`src/rtl/cpu_pkg.sv`:
```
// cpu_pkg: shared fetch-path types and constants
package cpu_pkg;
    typedef enum logic [1:0] {FETCH_REQ, FETCH_WAIT, FETCH_HOLD, FETCH_DRAIN} fetch_state_t;
    localparam int INSTR_BYTES = 4;
endpackage

```
`src/rtl/fetch_pc_next.sv`:
```
// fetch_pc_next: next fetch PC selection (redirect beats sequential advance) and misalignment detect
module fetch_pc_next
    import cpu_pkg::*;
#(
    parameter int ADDR_WIDTH = 16
) (
    input  logic [ADDR_WIDTH-1:0] fetchPC,
    input  logic                  redirect,
    input  logic [ADDR_WIDTH-1:0] redirectPC,
    input  logic                  advance,
    output logic [ADDR_WIDTH-1:0] nextPC,
    output logic                  misaligned
);
    // Redirect targets are word-aligned by dropping the low bits; the sequential step wraps naturally
    always_comb begin
        nextPC     = redirect ? {redirectPC[ADDR_WIDTH-1:2], 2'b00}
                   : advance  ? fetchPC + ADDR_WIDTH'(INSTR_BYTES)
                   : fetchPC;
        misaligned = redirect && (redirectPC[1:0] != 2'b00);
    end
endmodule

```
`src/rtl/fetch_controller.sv`:
```
// fetch_controller: single-outstanding instruction fetch sequencer with redirect and decode handshake
module fetch_controller
    import cpu_pkg::*;
#(
    parameter int                    ADDR_WIDTH  = 16,
    parameter int                    INSTR_WIDTH = 32,
    parameter logic [ADDR_WIDTH-1:0] RESET_PC    = '0,
    parameter int                    CNT_WIDTH   = 32
) (
    input  logic                   clk,
    input  logic                   rst,
    input  logic                   redirect,
    input  logic [ADDR_WIDTH-1:0]  redirectPC,
    output logic                   memReq,
    output logic [ADDR_WIDTH-1:0]  memAddr,
    input  logic                   memGnt,
    input  logic                   memRvalid,
    input  logic [INSTR_WIDTH-1:0] memRdata,
    output logic                   instrValid,
    input  logic                   instrReady,
    output logic [INSTR_WIDTH-1:0] instr,
    output logic [ADDR_WIDTH-1:0]  instrPC,
    output logic                   alignErr,
    output logic [CNT_WIDTH-1:0]   fetchCount
);
    fetch_state_t            state_q, state_d;
    logic [ADDR_WIDTH-1:0]   fetch_pc_q, fetch_pc_d;
    logic [INSTR_WIDTH-1:0]  instr_q, instr_d;
    logic [ADDR_WIDTH-1:0]   instr_pc_q, instr_pc_d;
    logic                    valid_q, valid_d;
    logic                    align_err_q;
    logic [CNT_WIDTH-1:0]    count_q;
    logic                    handshake, load, misaligned;

    assign handshake = valid_q && instrReady;
    assign load      = (state_q == FETCH_WAIT) && memRvalid && !redirect;

    fetch_pc_next #(.ADDR_WIDTH(ADDR_WIDTH)) u_pc_next (
        .fetchPC    (fetch_pc_q),
        .redirect   (redirect),
        .redirectPC (redirectPC),
        .advance    (handshake),
        .nextPC     (fetch_pc_d),
        .misaligned (misaligned)
    );

    // Next state and decode-side output registers; redirect overrides every other event
    always_comb begin
        state_d    = state_q;
        instr_d    = load ? memRdata : instr_q;
        instr_pc_d = load ? fetch_pc_q : instr_pc_q;
        valid_d    = load || (valid_q && !instrReady && !redirect);
        unique case (state_q)
            FETCH_REQ:   state_d = memGnt ? (redirect ? FETCH_DRAIN : FETCH_WAIT) : FETCH_REQ;
            FETCH_WAIT:  state_d = memRvalid ? (redirect ? FETCH_REQ : FETCH_HOLD)
                                 : (redirect ? FETCH_DRAIN : FETCH_WAIT);
            FETCH_HOLD:  state_d = (redirect || instrReady) ? FETCH_REQ : FETCH_HOLD;
            FETCH_DRAIN: state_d = memRvalid ? FETCH_REQ : FETCH_DRAIN;
        endcase
    end

    // State, PC, output registers, sticky alignment flag and retired-fetch counter
    always_ff @(posedge clk) begin
        if (!rst) begin
            state_q     <= FETCH_REQ;
            fetch_pc_q  <= RESET_PC;
            instr_q     <= '0;
            instr_pc_q  <= '0;
            valid_q     <= 1'b0;
            align_err_q <= 1'b0;
            count_q     <= '0;
        end else begin
            state_q     <= state_d;
            fetch_pc_q  <= fetch_pc_d;
            instr_q     <= instr_d;
            instr_pc_q  <= instr_pc_d;
            valid_q     <= valid_d;
            align_err_q <= align_err_q || misaligned;
            count_q     <= count_q + CNT_WIDTH'(handshake);
        end
    end

    assign memReq     = rst && (state_q == FETCH_REQ);
    assign memAddr    = fetch_pc_q;
    assign instrValid = valid_q;
    assign instr      = instr_q;
    assign instrPC    = instr_pc_q;
    assign alignErr   = align_err_q;
    assign fetchCount = count_q;
endmodule
```
`config.mk`:
```
export PLATFORM = asap7
export DESIGN_NAME = fetch_controller
export DESIGN_NICKNAME = d
export VERILOG_FILES = /design/src/rtl/cpu_pkg.sv /design/src/rtl/fetch_pc_next.sv /design/src/rtl/fetch_controller.sv
export SDC_FILE = /design/constraint.sdc
export NUM_CORES = 1
export LEC_CHECK = 0
export BUFFER_PORTS_ARGS = -buffer_cell BUFx4_ASAP7_75t_R
export CORE_UTILIZATION = 42
export CORNER = BC
export CTS_CLUSTER_SIZE = 10
export DETAILED_ROUTE_END_ITERATION = 12
export GPL_TIMING_DRIVEN = 0
export PLACE_DENSITY = 0.66
export SYNTH_ARGS = -nofsm -noshare
export SYNTH_HDL_FRONTEND = slang
export SYNTH_SLANG_ARGS = --single-unit
```
`constraint.sdc`:
```
# times in ps, capacitances in fF
create_clock -name clk -period 250 [get_ports clk]
set_input_delay 25 -clock clk [delete_from_list [all_inputs] [get_ports clk]]
set_output_delay 25 -clock clk [all_outputs]
set_load 5 [all_outputs]
```
==> qor_table.md, run 1 <==
| Group | Item | Reported |
|:---|:---|:---|
| place | Port Buffer Count | 146 |
| critical path | CP Data Arrival Time | 270 ps |
| global routing | Global routing usage summed across all routing layers | 0.09155 |
| layout | Area added between synthesis and finish | 33.68% |
| sta | Clock tree skew after final layout | 3.287 ps |
| critical path | Cell count of the worst reg-to-reg path | 5 |
| floorplan | Initial Utilization | 0.4267 |
| synth | Number of unique standard cell types used by synthesis | 31 |
| cts | Clock-pin slew on the worst setup and hold paths | 21 ps |
| place | Post-DP HPWL | 1.190 mm |
| synth | Cell type contributing the most total cell area after synthesis | DFFHQNx1 |
| global routing | Via count of the first global-routing pass | 5,209 |
| route | Post-detailed-route via-to-cell ratio | 6.557 |
| sta | Worst Tran Pin Value | 65.50 ps |
| sta | Slew Viols, Final | 0 |
| cts | Setup bufs post-CTS | 0 |
| floorplan | Die Footprint | 211.6 µm² |
| critical path | Nature of the critical path endpoint | flop |
| synth | Fraction of post-synthesis cell area in the top cell type by area | 0.4235 |
| global routing | Final global-route overflow total | 0 |
| route | Starting DRC count in detailed routing | 182 |
| layout | Fraction of layout cells with a size suffix above 1 | 0.4714 |
| floorplan | Number of standard-cell rows in the floorplan | 46 |
| status | Result of the run | complete, no violations |
| critical path | Critical Path RT | 292 ps |
| layout | Net total in the final layout | 784 |
| sta | Final critical path time including I/O delays and setup | 228.4 ps |
| sta | Final clock period utilization by the worst path | 0.9137 |
| synth | Cell Area, Synth | 66.11 µm² |
| cts | Number of buffers created by CTS | 9 |
| power | Worst IR drop on VDD | 0.003847 V |
| floorplan | Placeable Area | 154.9 µm² |
| route | Number of nets with antenna violations after routing | 0 |
| synth | Top area cells in the synthesized netlist | DFFHQNx1, OA211x2, NAND2x1, INVx1, XNOR2x2 |
| route | Initial DRT Pass Iterations | 4 |
| cts | Post-CTS resize count | 0 |
| cts | Sinks on Clock Net | 96 |
| floorplan | I/O Pins | 153 |
| critical path | Largest fanout on the critical path | 6 |
| synth | Share of synthesized area occupied by flip-flops and latches | 0.4235 |
| sta | Relative max-transition margin | 0.7953 |
| synth | Post-synthesis cell count | 534 |
| synth | Synth async-reset ratio | 0 |
| cts | Depth of the CTS H-tree | 3 |
| cts | Skew-Pair Late Insertion Delay | 49 ps |
| layout | Number of inserted diodes | 0 |
| floorplan | Floorplan die height | 14.55 µm |
| sta | RSZ-0062 raised after global routing | false |
| hold path | Hold-critical path depth | 4 |
| route | DRT Wirelength | 1.561 mm |
| power | Total power density per cell area | 13,480 mW/mm² |
| synth | Per-instance average area after synthesis | 0.1238 µm² |
| synth | Number of warnings issued by yosys | 1 |
| sta | Achievable Freq | 4378 MHz |
| sta | Total count of hold-check failures in the final report | 0 |
| critical path | Worst setup path category | reg -> reg |
| sta | Setup TNS | 0 ps |
| route | Count of unresolved DRC violations after routing | 0 |
| route | Via count | 5,416 |
| synth | Flip-flop and latch count after synthesis | 96 |
| cts | CTS tree | built |
| layout | Layout filler cell count | 814 |
| hold path | Path class of the lowest-slack min-delay path | in -> reg |
| sta | Worst-case hold slack | 2.410 ps |
| critical path | Kind of start point of the critical path | flop |
| cts | Root Buffer Master | BUFx4 |
| route | Wire per inst | 1.890 µm |
| synth | Top flip-flop cell by instance count after synthesis | DFFHQNx1 |
| power | Cell leakage power | 58.80 nW |
| place | Global placer's final weighted congestion | 0.5675 |
| floorplan | Die X | 14.55 µm |
| cts | CTS max path bufs | 2 |
| job | Maxcap violations | 0 |
| sta | Setup-violating endpoint count in the final report | 0 |
| global routing | Global-route wire length before repair | 2.489 mm |
| global routing | Largest net degree at the start of global routing | 15 |
worst max-delay path, cell delays in order (launching register included):
cell and delay (ps):
DFFHQNx1 50, OR3x1 37, OR5x1 47, OR5x2 52
OAI21x1 12, AND3x2 21
stage by stage:
stage | utilization | instances | setup slack, ps | power, W | cell area (µm²)
6_report | 0.5704 | 826 | 21.57 | 0.001191 | 88.37
4_1_cts | 0.5690 | 823 | 23.03 | 0.001196 | 88.15
3_5_place_dp | 0.5410 | 775 | 23.65 | 0.0008204 | 83.82
3_3_place_gp | 0.5410 | 775 | 23.85 | 0.0008190 | 83.82
5_1_grt | 0.5704 | 826 | 16.69 | 0.001222 | 88.37
2_1_floorplan | - | 537 | 33.89 | 0.0007483 | 66.24
routing by layer:
metal | vias to the layer above | GRT usage | wire [µm]
M3 | 323 | 0.1692 | 692
M2 | 2868 | 0.2156 | 652
M4 | 82 | 0.03061 | 148
M7 | - | 0 | 0
M6 | 0 | 0 | 0
M5 | 0 | 0.03289 | 67
M1 | 2143 | - | -
cell families (layout without fill, tap and decap cells):
family | Yosys count | after routing | share of synthesized area
xor+xnor | 19 | 19 | 0.04632
flops | 96 | 96 | 0.4235
simple gates | 194 | 194 | 0.2684
other cells | 1 | 4 | 0.0006617
buf+inv | 134 | 331 | 0.1067
compound gates | 90 | 90 | 0.1544
registers in the layout, indices dropped and copies added (netlist names):
name        count
alignErr        1
state_q         2
instrPC        14
memAddr        14
instr          32
instrValid      1
fetchCount     32
Yosys cell counts (all sizes together), types with 6 or more instances:
| cell type | number |
|---|---|
| OA211 | 50 |
| BUF | 33 |
| OR4 | 24 |
| AND2 | 17 |
| AO21 | 6 |
| OAI21 | 16 |
| NAND2 | 59 |
| NOR2 | 9 |
| DFFHQN | 96 |
| OA21 | 10 |
| OR5 | 8 |
| XNOR2 | 19 |
| INV | 101 |
| OR2 | 15 |
| OR3 | 32 |
| AND3 | 27 |
worst paths after layout:
check	from	to	slack (ps)
worst max-delay path	fetchCount[6]	fetchCount[26]	22
worst min-delay path	redirectPC[6]	memAddr[6]	2
worst max register to register	fetchCount[6]	fetchCount[26]	22
worst min register to register	alignErr	alignErr	47
layout by cell type, fill, tap and decap left out:
| cell type | Yosys | layout |
|---|---|---|
| AO221x1 | 1 | 1 |
| OR4x1 | 22 | 22 |
| BUFx6f | 2 | 2 |
| TIELOx1 | 1 | 4 |
| OA211x2 | 50 | 50 |
| BUFx12 | 0 | 1 |
| BUFx4 | 0 | 155 |
| BUFx24 | 0 | 1 |
| NOR2x1 | 9 | 9 |
| BUFx3 | 1 | 1 |
| OR4x2 | 2 | 2 |
| OR5x1 | 7 | 7 |
| INVx1 | 100 | 100 |
| AND4x1 | 1 | 1 |
| OAI21x1 | 16 | 16 |
| DFFHQNx1 | 96 | 96 |
| OR3x1 | 32 | 32 |
| AND5x1 | 1 | 1 |
| AND3x2 | 2 | 2 |
| AND3x1 | 25 | 25 |
| INVx3 | 1 | 2 |
| AOI21x1 | 3 | 3 |
| OR2x2 | 15 | 15 |
| XNOR2x1 | 1 | 1 |
| AND2x2 | 17 | 17 |
| BUFx4f | 1 | 2 |
| AO32x1 | 4 | 4 |
| AO21x1 | 6 | 6 |
| OA21x2 | 10 | 10 |
| XNOR2x2 | 18 | 18 |
| NOR3x1 | 1 | 1 |
| OR5x2 | 1 | 1 |
| NAND2x1 | 59 | 59 |
| BUFx2 | 29 | 67 |
area by class of cell:
type / instances / area (µm²) / share of cell area
inverter: 101 / 4.447 / 0.05032
clock inverter: 1 / 0.07290 / 0.0008249
clock buffer: 14 / 1.852 / 0.02095
sequential: 96 / 27.99 / 0.3168
tie: 4 / 0.1750 / 0.001980
buffer: 33 / 2.610 / 0.02953
multi-input combinational: 303 / 31.01 / 0.3509
tap: 92 / 2.683 / 0.03036
timing repair buffer: 182 / 17.53 / 0.1983
power by group:
| group | switching, W | internal (W) |
|---|---|---|
| logic | 0.0000906 | 0.000104 |
| registers | 0.0000154 | 0.000600 |
| clock network | 0.000193 | 0.000188 |
repair_timing:
item,in CTS,in global routing
hold buffers,33,3
setup endpoints to repair,0,0
hold endpoints to repair,33,3
Note: power is estimated with default switching activity, not from simulation.
==> run 2: changes to the inputs <==
--- a/config.mk
+++ b/config.mk
@@ -11,7 +11,7 @@
 export CTS_CLUSTER_SIZE = 10
 export DETAILED_ROUTE_END_ITERATION = 12
 export GPL_TIMING_DRIVEN = 0
-export PLACE_DENSITY = 0.66
+export PLACE_DENSITY = 0.68
 export SYNTH_ARGS = -nofsm -noshare
 export SYNTH_HDL_FRONTEND = slang
 export SYNTH_SLANG_ARGS = --single-unit
==> constraint.sdc (replaced) <==
# times in ps, capacitances in fF
create_clock -name clk -period 190 [get_ports clk]
set_input_delay 19 -clock clk [delete_from_list [all_inputs] [get_ports clk]]
set_output_delay 19 -clock clk [all_outputs]
set_load 5 [all_outputs]
==> run 2 against run 1 <==
Effect of this change: the flow now finishes with violations (negative setup slack); design area rose by 6.1%; combinational power is 37% higher; count of clock-buffer cells in the layout down 2; via count rose by 4.4%; non-clock buffer count rose by 53; die area unchanged; cell count grew 6.5%; flip-flop and latch count unchanged; utilization increased by 3.5 points; maximum frequency rose by 11%; clock skew decreased by 0.13 ps; clock power increased by 44%; critical endpoint is now fetchCount[28].
==> qor_table.md, run 2 (same netlist as run 1, synthesis figures left out) <==
| Group | Item | Reported | Delta |
|:---|:---|:---|:---|
| critical path | Largest fanout on the critical path | 5 | was 6 |
| layout | Number of inserted diodes | 0 | unchanged |
| cts | Sinks on Clock Net | 96 | unchanged |
| cts | Skew-Pair Late Insertion Delay | 49 ps | about the same |
| floorplan | Die Footprint | 211.6 µm² | unchanged |
| route | DRT Wirelength | 1.630 mm | was 1.561 mm |
| route | M3 routed wirelength | 753 µm | was 692 µm |
| cts | Clock-pin slew on the worst setup and hold paths | 22 ps | was 21 ps |
| sta | Setup TNS | -137.3 ps | was 0 ps |
| place | Global placer's final weighted congestion | 0.5686 | was 0.5675 |
| route | Starting DRC count in detailed routing | 91 | was 182 |
| critical path | Critical Path RT | 232 ps | was 292 ps |
| floorplan | Number of standard-cell rows in the floorplan | 46 | unchanged |
| route | M4 wirelength from detailed routing | 156 µm | was 148 µm |
| cts | Depth of the CTS H-tree | 3 | unchanged |
| route | Wire per inst | 1.852 µm | was 1.890 µm |
| cts | Root Buffer Master | BUFx4 | unchanged |
| place | Post-DP HPWL | 1.184 mm | was 1.190 mm |
| cts | Number of buffers created by CTS | 9 | unchanged |
| power | Total power density per cell area | 17,330 mW/mm² | was 13,480 mW/mm² |
| hold path | Path class of the lowest-slack min-delay path | in -> reg | unchanged |
| route | Initial DRT Pass Iterations | 3 | was 4 |
| power | Switch share | 0.2598 | was 0.2513 |
| global routing | Largest net degree at the start of global routing | 17 | was 15 |
| power | Net switching component of the power | 0.0004222 W | was 0.0002994 W |
| power | Part of the total power dissipated in combinational logic | 0.165 | was 0.164 |
| route | Via count | 5,656 | was 5,416 |
| sta | RSZ-0062 raised after global routing | true | was false |
| critical path | CP Data Arrival Time | 247 ps | was 270 ps |
| place | Pre-CTS setup slack | -35.53 ps | was 23.65 ps |
| sta | Relative max-transition margin | 0.7910 | was 0.7953 |
| global routing | Global-route wire length before repair | 2.550 mm | was 2.489 mm |
| layout | Fraction of layout cells with a size suffix above 1 | 0.5203 | was 0.4714 |
| global routing | Via count of the first global-routing pass | 5,342 | was 5,209 |
| route | Routed length on M2 | 656 µm | was 652 µm |
| power | Fraction of power consumed by sequential logic | 0.497 | was 0.516 |
| status | Result of the run | finished, violations left | was complete, no violations |
| global routing | Global routing usage summed across all routing layers | 0.09330 | was 0.09155 |
| sta | Final critical path time including I/O delays and setup | 205.0 ps | was 228.4 ps |
| power | Worst IR drop on VDD | 0.006004 V | was 0.003847 V |
| critical path | Kind of start point of the critical path | flop | unchanged |
| cts | CTS max path bufs | 2 | unchanged |
| power | Clock share of power | 0.338 | was 0.320 |
| floorplan | Placeable Area | 154.9 µm² | unchanged |
| job | Maxcap violations | 0 | unchanged |
| layout | Area added between synthesis and finish | 41.82% | was 33.68% |
| layout | Net total in the final layout | 837 | was 784 |
| power | Cell leakage power | 67.71 nW | was 58.80 nW |
| sta | Worst path setup slack after routing | -15.04 ps | was 21.57 ps |
| sta | Slew Viols, Final | 0 | unchanged |
| route | Number of nets with antenna violations after routing | 0 | unchanged |
| sta | Clock tree skew after final layout | 3.153 ps | was 3.287 ps |
| sta | Total count of hold-check failures in the final report | 0 | unchanged |
| sta | Worst Tran Pin Value | 66.89 ps | was 65.50 ps |
| critical path | Nature of the critical path endpoint | flop | unchanged |
| floorplan | Initial Utilization | 0.4267 | unchanged |
| global routing | Final global-route overflow total | 0 | unchanged |
| cts | CTS tree | built | unchanged |
| route | Post-detailed-route via-to-cell ratio | 6.427 | was 6.557 |
| layout | Most frequent cells in the layout | BUFx4, INVx1, DFFHQNx1, BUFx2, NAND2x1 | unchanged |
| sta | Final clock period utilization by the worst path | 1.079 | was 0.9137 |
| layout | Most common library cell in the layout ignoring fill and taps | BUFx4 | unchanged |
| route | Count of unresolved DRC violations after routing | 0 | unchanged |
| floorplan | I/O Pins | 153 | unchanged |
| status | Violated checks | negative setup slack |  |
| floorplan | Die X | 14.55 µm | unchanged |
| sta | Worst-case hold slack | 4.141 ps | was 2.410 ps |
| power | Int Power | 0.001203 W | was 0.0008917 W |
| place | Placed cell count | 775 | unchanged |
| sta | Achievable Freq | 4877 MHz | was 4378 MHz |
| sta | Setup-violating endpoint count in the final report | 19 | was 0 |
| critical path | Worst setup path category | reg -> reg | unchanged |
| floorplan | Floorplan die height | 14.55 µm | unchanged |
| layout | Number of cells in the finished layout apart from fillers | 880 | was 826 |
| place | Port Buffer Count | 146 | unchanged |
-- run 2: repair_timing --
| action | CTS | global route |
|---|---|---|
| gates resized for setup | 11 | 7 |
| hold buffers | 43 | 4 |
| pin swaps | 24 | 17 |
| hold endpoints to repair | 44 | 3 |
| cloned | 0 | 0 |
| setup buffers | 31 | 14 |
| setup endpoints to repair | 51 | 50 |
-- run 2: power by group through the flow --
stage,clock (W),combinational (W),sequential (W)
floorplan,0,0.000147,0.000837
global placement,0,0.000238,0.000839
detailed placement,0,0.000240,0.000839
CTS,0.000556,0.000265,0.000807
global route,0.000579,0.000278,0.000809
finish,0.000550,0.000268,0.000807
-- run 2: metrics by stage --
| step | power [W] | cell area (µm²) | utilization |
|---|---|---|---|
| after floorplan | 0.0009845 | 66.40 | - |
| after global placement | 0.001077 | 83.98 | 0.5421 |
| after detailed placement | 0.001079 | 83.98 | 0.5421 |
| after CTS | 0.001629 | 92.38 | 0.5963 |
| after global routing | 0.001666 | 93.75 | 0.6051 |
| final | 0.001625 | 93.75 | 0.6051 |
-- run 2: worst paths after layout --
path / startpoint / end / slack, ps / cells after the start
max: fetchCount[15] / fetchCount[28] / -15 / 5
min reg2reg: alignErr / alignErr / 47 / 2
min: instrReady / instrValid / 4 / 4
max reg2reg: fetchCount[15] / fetchCount[28] / -15 / 5
-- run 2: worst max-delay path, stage by stage (launching register included) --
cell      delay, ps
DFFHQNx2         47
OR4x1            28
OR5x1            42
OR5x2            47
OAI21x1          12
AND3x2           21
-- run 2: per-layer routing --
layer / GRT usage / part of all wire
M2: 0.2149 / 0.40
M3: 0.1791 / 0.46
M4: 0.02723 / 0.096
M5: 0.03426 / 0.039
M6: 0 / 0
M7: 0 / 0
-- run 2: final cells by class --
class / instances / area, µm²
fill: 804 / 61.18
buffer: 31 / 2.639
tie: 4 / 0.1750
clock inverter: 4 / 0.3645
inverter: 101 / 4.447
clock buffer: 12 / 1.823
timing repair buffer: 237 / 22.47
sequential: 96 / 28.07
tap: 92 / 2.683
multi-input combinational: 303 / 31.08
==> run 3: changes to the inputs <==
--- a/config.mk
+++ b/config.mk
@@ -5,13 +5,14 @@
 export SDC_FILE = /design/constraint.sdc
 export NUM_CORES = 1
 export LEC_CHECK = 0
+export ABC_AREA = 1
 export BUFFER_PORTS_ARGS = -buffer_cell BUFx4_ASAP7_75t_R
 export CORE_UTILIZATION = 42
 export CORNER = BC
 export CTS_CLUSTER_SIZE = 10
 export DETAILED_ROUTE_END_ITERATION = 12
 export GPL_TIMING_DRIVEN = 0
-export PLACE_DENSITY = 0.68
+export PLACE_DENSITY = 0.67
 export SYNTH_ARGS = -nofsm -noshare
 export SYNTH_HDL_FRONTEND = slang
 export SYNTH_SLANG_ARGS = --single-unit
==> run 3 against run 2 <==
Effect of this change: the flow now finishes without violations; first-iteration DRC count shrank 34%; flip-flop and latch count unchanged; non-clock buffer count down 31; maximum frequency rose by 9.5%; cell count grew 6.6%; utilization decreased by 2.6 points; worst setup slack improved by 18 ps; synthesized area is 12% higher; count of clock-buffer cells in the layout is the same; total power rose by 0.86%; combinational power is 5% higher; critical endpoint is now fetchCount[21]; largest power group unchanged.
==> qor_table.md, run 3 <==
| Group | Item | Reported | Delta |
|:---|:---|:---|:---|
| sta | Slew Viols, Final | 0 | unchanged |
| synth | Number of warnings issued by yosys | 1 | unchanged |
| power | Worst IR drop on VDD | 0.005013 V | was 0.006004 V |
| route | Via count | 5,745 | was 5,656 |
| critical path | Critical path's top delay family | simple AND/OR/NAND/NOR gates | unchanged |
| critical path | Largest fanout on the critical path | 4 | was 5 |
| critical path | Worst setup path category | reg -> reg | unchanged |
| sta | Total count of hold-check failures in the final report | 0 | unchanged |
| critical path | Nature of the critical path endpoint | flop | unchanged |
| critical path | Critical Path RT | 230 ps | was 232 ps |
| synth | Cell Area, Synth | 74.18 µm² | was 66.11 µm² |
| sta | Achievable Freq | 5340 MHz | was 4877 MHz |
| cts | Number of buffers created by CTS | 9 | unchanged |
| synth | Top area cells in the synthesized netlist | DFFHQNx1, OA21x2, NOR2x1, INVx1, NAND2x1 | was DFFHQNx1, OA211x2, NAND2x1, INVx1, XNOR2x2 |
| cts | Root Buffer Master | BUFx4 | unchanged |
| critical path | CP Data Arrival Time | 228 ps | was 247 ps |
| cts | Depth of the CTS H-tree | 3 | unchanged |
| layout | Area added between synthesis and finish | 33.82% | was 41.82% |
| layout | Layout filler cell count | 931 | was 804 |
| route | M4 wirelength from detailed routing | 157 µm | was 156 µm |
| synth | Top flip-flop cell by instance count after synthesis | DFFHQNx1 | unchanged |
| job | Maxcap violations | 0 | unchanged |
| cts | Skew-Pair Late Insertion Delay | 50 ps | was 49 ps |
| floorplan | Floorplan die height | 15.29 µm | was 14.55 µm |
| global routing | Most used routing layer in global routing | M2 | unchanged |
| synth | Top cells by instance count after synthesis | OA21x2, INVx1, DFFHQNx1, NOR2x1, NAND2x1 | was INVx1, DFFHQNx1, NAND2x1, OA211x2, OR3x1 |
| sta | Worst-case hold slack | 2.858 ps | was 4.141 ps |
| synth | Cell type contributing the most total cell area after synthesis | DFFHQNx1 | unchanged |
| critical path | Master of the slowest instance on the critical path | DFFHQNx1 | was DFFHQNx2 |
| floorplan | I/O Pins | 153 | unchanged |
| route | Initial DRT Pass Iterations | 3 | unchanged |
| route | Wire per inst | 1.824 µm | was 1.852 µm |
| synth | Flip-flop and latch count after synthesis | 96 | unchanged |
| floorplan | Number of standard-cell rows in the floorplan | 48 | was 46 |
| sta | Clock tree skew after final layout | 3.386 ps | was 3.153 ps |
| layout | Most common library cell in the layout ignoring fill and taps | BUFx4 | unchanged |
| floorplan | Die Footprint | 233.8 µm² | was 211.6 µm² |
| global routing | Via count of the first global-routing pass | 5,644 | was 5,342 |
| route | DRT Wirelength | 1.711 mm | was 1.630 mm |
| floorplan | Die X | 15.29 µm | was 14.55 µm |
| power | Total power density per cell area | 16,510 mW/mm² | was 17,330 mW/mm² |
| cts | CTS max path bufs | 2 | unchanged |
| sta | Setup TNS | 0 ps | was -137.3 ps |
| sta | Final clock period utilization by the worst path | 0.9857 | was 1.079 |
| layout | Net total in the final layout | 891 | was 837 |
| global routing | M4 usage | 0.02343 | was 0.02723 |
| status | Result of the run | complete, no violations | was finished, violations left |
| cts | CTS tree | built | unchanged |
| place | Post-DP HPWL | 1.354 mm | was 1.184 mm |
| sta | Relative max-transition margin | 0.7640 | was 0.7910 |
| place | Port Buffer Count | 148 | was 146 |
| synth | Number of unique standard cell types used by synthesis | 26 | was 31 |
| floorplan | Initial Utilization | 0.4327 | was 0.4267 |
| layout | Fraction of layout cells with a size suffix above 1 | 0.4917 | was 0.5203 |
| synth | Per-instance average area after synthesis | 0.1206 µm² | was 0.1238 µm² |
| place | Global placer's final weighted congestion | 0.5732 | was 0.5686 |
| global routing | Global-route wire length before repair | 2.678 mm | was 2.550 mm |
| cts | Clock-pin slew on the worst setup and hold paths | 22 ps | about the same |
| synth | Synth async-reset ratio | 0 | unchanged |
| global routing | Largest net degree at the start of global routing | 17 | unchanged |
| synth | Share of synthesized area occupied by flip-flops and latches | 0.3774 | was 0.4235 |
| global routing | M3 track demand over resource in global routing | 0.1805 | was 0.1791 |
| global routing | Grt M2 use | 0.2058 | was 0.2149 |
| route | M3 routed wirelength | 794 µm | was 753 µm |
| critical path | Sequence of cells on the critical path | NOR2x1, NAND2x1, NOR2x1, NAND2x2, NOR2x1, XOR2x2, NOR2x1 | was OR4x1, OR5x1, OR5x2, OAI21x1, AND3x2 |
| sta | Setup-violating endpoint count in the final report | 0 | was 19 |
| critical path | Kind of start point of the critical path | flop | unchanged |
| sta | Worst Tran Pin Value | 75.53 ps | was 66.89 ps |
| route | Count of unresolved DRC violations after routing | 0 | unchanged |
| floorplan | Placeable Area | 171.5 µm² | was 154.9 µm² |
| route | Post-detailed-route via-to-cell ratio | 6.125 | was 6.427 |
| global routing | Global routing usage summed across all routing layers | 0.08947 | was 0.09330 |
| power | Cell leakage power | 63.91 nW | was 67.71 nW |
| synth | Fraction of post-synthesis cell area in the top cell type by area | 0.3774 | was 0.4235 |
| critical path | Largest stage delay, worst path | 51 ps | was 47 ps |
| route | Starting DRC count in detailed routing | 60 | was 91 |
| route | Number of nets with antenna violations after routing | 0 | unchanged |
| synth | Post-synthesis cell count | 615 | was 534 |
| cts | Sinks on Clock Net | 96 | unchanged |
| hold path | Path class of the lowest-slack min-delay path | in -> reg | unchanged |
| sta | RSZ-0062 raised after global routing | true | unchanged |
| sta | Final critical path time including I/O delays and setup | 187.3 ps | was 205.0 ps |
| layout | Most frequent cells in the layout | BUFx4, OA21x2, INVx1, DFFHQNx1, BUFx2 | was BUFx4, INVx1, DFFHQNx1, BUFx2, NAND2x1 |
| critical path | Critical path buffer and inverter count | 0 | unchanged |
| critical path | Critical path's most frequent cell | NOR2x1 |  |
| layout | Number of inserted diodes | 0 | unchanged |
| global routing | Final global-route overflow total | 0 | unchanged |
| route | Routed length on M2 | 700 µm | was 656 µm |
| synth | Most common cell in the netlist | OA21x2 | was INVx1 |
## run 3: cell types whose count changed after synthesis, moves of 11 or more
| cell | delta |
|---|---|
| OA21x2 | +108 |
| NOR2x1 | +70 |
| OA211x2 | -49 |
| OR3x1 | -31 |
| AOI21x1 | +20 |
| OR4x1 | -19 |
| XNOR2x2 | -18 |
| INVx1 | +16 |
| XOR2x2 | +16 |
| NAND3x1 | +15 |
| OR2x2 | -14 |
| NAND2x1 | -13 |
| AND3x1 | -11 |
## run 3: power breakdown
| part | switching [W] | total, W | internal, W | leakage [nW] |
|---|---|---|---|---|
| Sequential | 0.0000121 | 0.000797 | 0.000785 | 15.8 |
| Clock | 0.000280 | 0.000560 | 0.000280 | 1.95 |
| Combinational | 0.000131 | 0.000282 | 0.000151 | 46.1 |
| Total | 0.000423 | 0.00164 | 0.00122 | 63.9 |
## run 3: area by class of cell
class	instances	area [µm²]	share of cell area
plain buffers	29	2.114	0.02130
multi-input cells	371	39.10	0.3939
well taps	96	2.799	0.02820
clock buffers	12	1.910	0.01924
clock inverters	4	0.3499	0.003525
tie cells	4	0.1750	0.001762
inverters	118	5.220	0.05258
flip-flops and latches	96	28.02	0.2823
repair buffers	208	19.58	0.1972
## run 3: cells by family (layout without fill, tap and decap cells)
logic type / after synthesis / count (layout) / synth area share
flip-flops: 96 / 96 / 0.3774
other: 1 / 4 / 0.0005896
AO/OA/AOI/OAI: 174 / 174 / 0.2492
XOR/XNOR: 16 / 16 / 0.03459
AND/OR/NAND/NOR: 181 / 181 / 0.2394
buffers and inverters: 147 / 371 / 0.09886
## run 3: worst reg2reg max path, stage by stage, from the launching register on
cell and delay (ps):
DFFHQNx1 51, NOR2x1 22, NAND2x1 18, NOR2x1 25
NAND2x2 23, NOR2x1 12, XOR2x2 20, NOR2x1 7
## run 3: final timing paths
check / start / to / slack (ps) / cells after the start
setup / recovery: fetchCount[3] / fetchCount[21] / 3 / 7
hold / removal: memGnt / state_q[0] / 3 / 3
setup reg to reg: fetchCount[3] / fetchCount[21] / 3 / 7
hold reg to reg: fetchCount[29] / fetchCount[29] / 46 / 2
## run 3: through the flow
step / std cells / area [µm²] / power (W) / setup WS, ps / utilization
floorplan: 618 / 74.31 / 0.0009909 / -4.249 / -
global placement: 862 / 92.22 / 0.001083 / -20.50 / 0.5378
detailed placement: 862 / 92.22 / 0.001085 / -22.58 / 0.5378
CTS: 933 / 98.58 / 0.001646 / -0.2247 / 0.5749
global route: 938 / 99.28 / 0.001677 / -2.895 / 0.5790
finish: 938 / 99.28 / 0.001639 / 2.724 / 0.5790
## run 3: repair_timing
| item | in CTS | in global routing |
|---|---|---|
| setup endpoints to repair | 16 | 7 |
| pin swaps | 2 | 5 |
| setup buffers | 2 | 5 |
| hold endpoints to repair | 45 | 0 |
| gates resized for setup | 1 | 6 |
| hold buffers | 53 | 0 |
## run 3: layer usage
| metal | part of all wire | vias up |
|---|---|---|
| M4 | 0.092 | 78 |
| M3 | 0.46 | 289 |
| M5 | 0.034 | 0 |
| M2 | 0.41 | 3012 |
| M1 | - | 2366 |
| M7 | 0 | - |
| M6 | 0 | 0 |
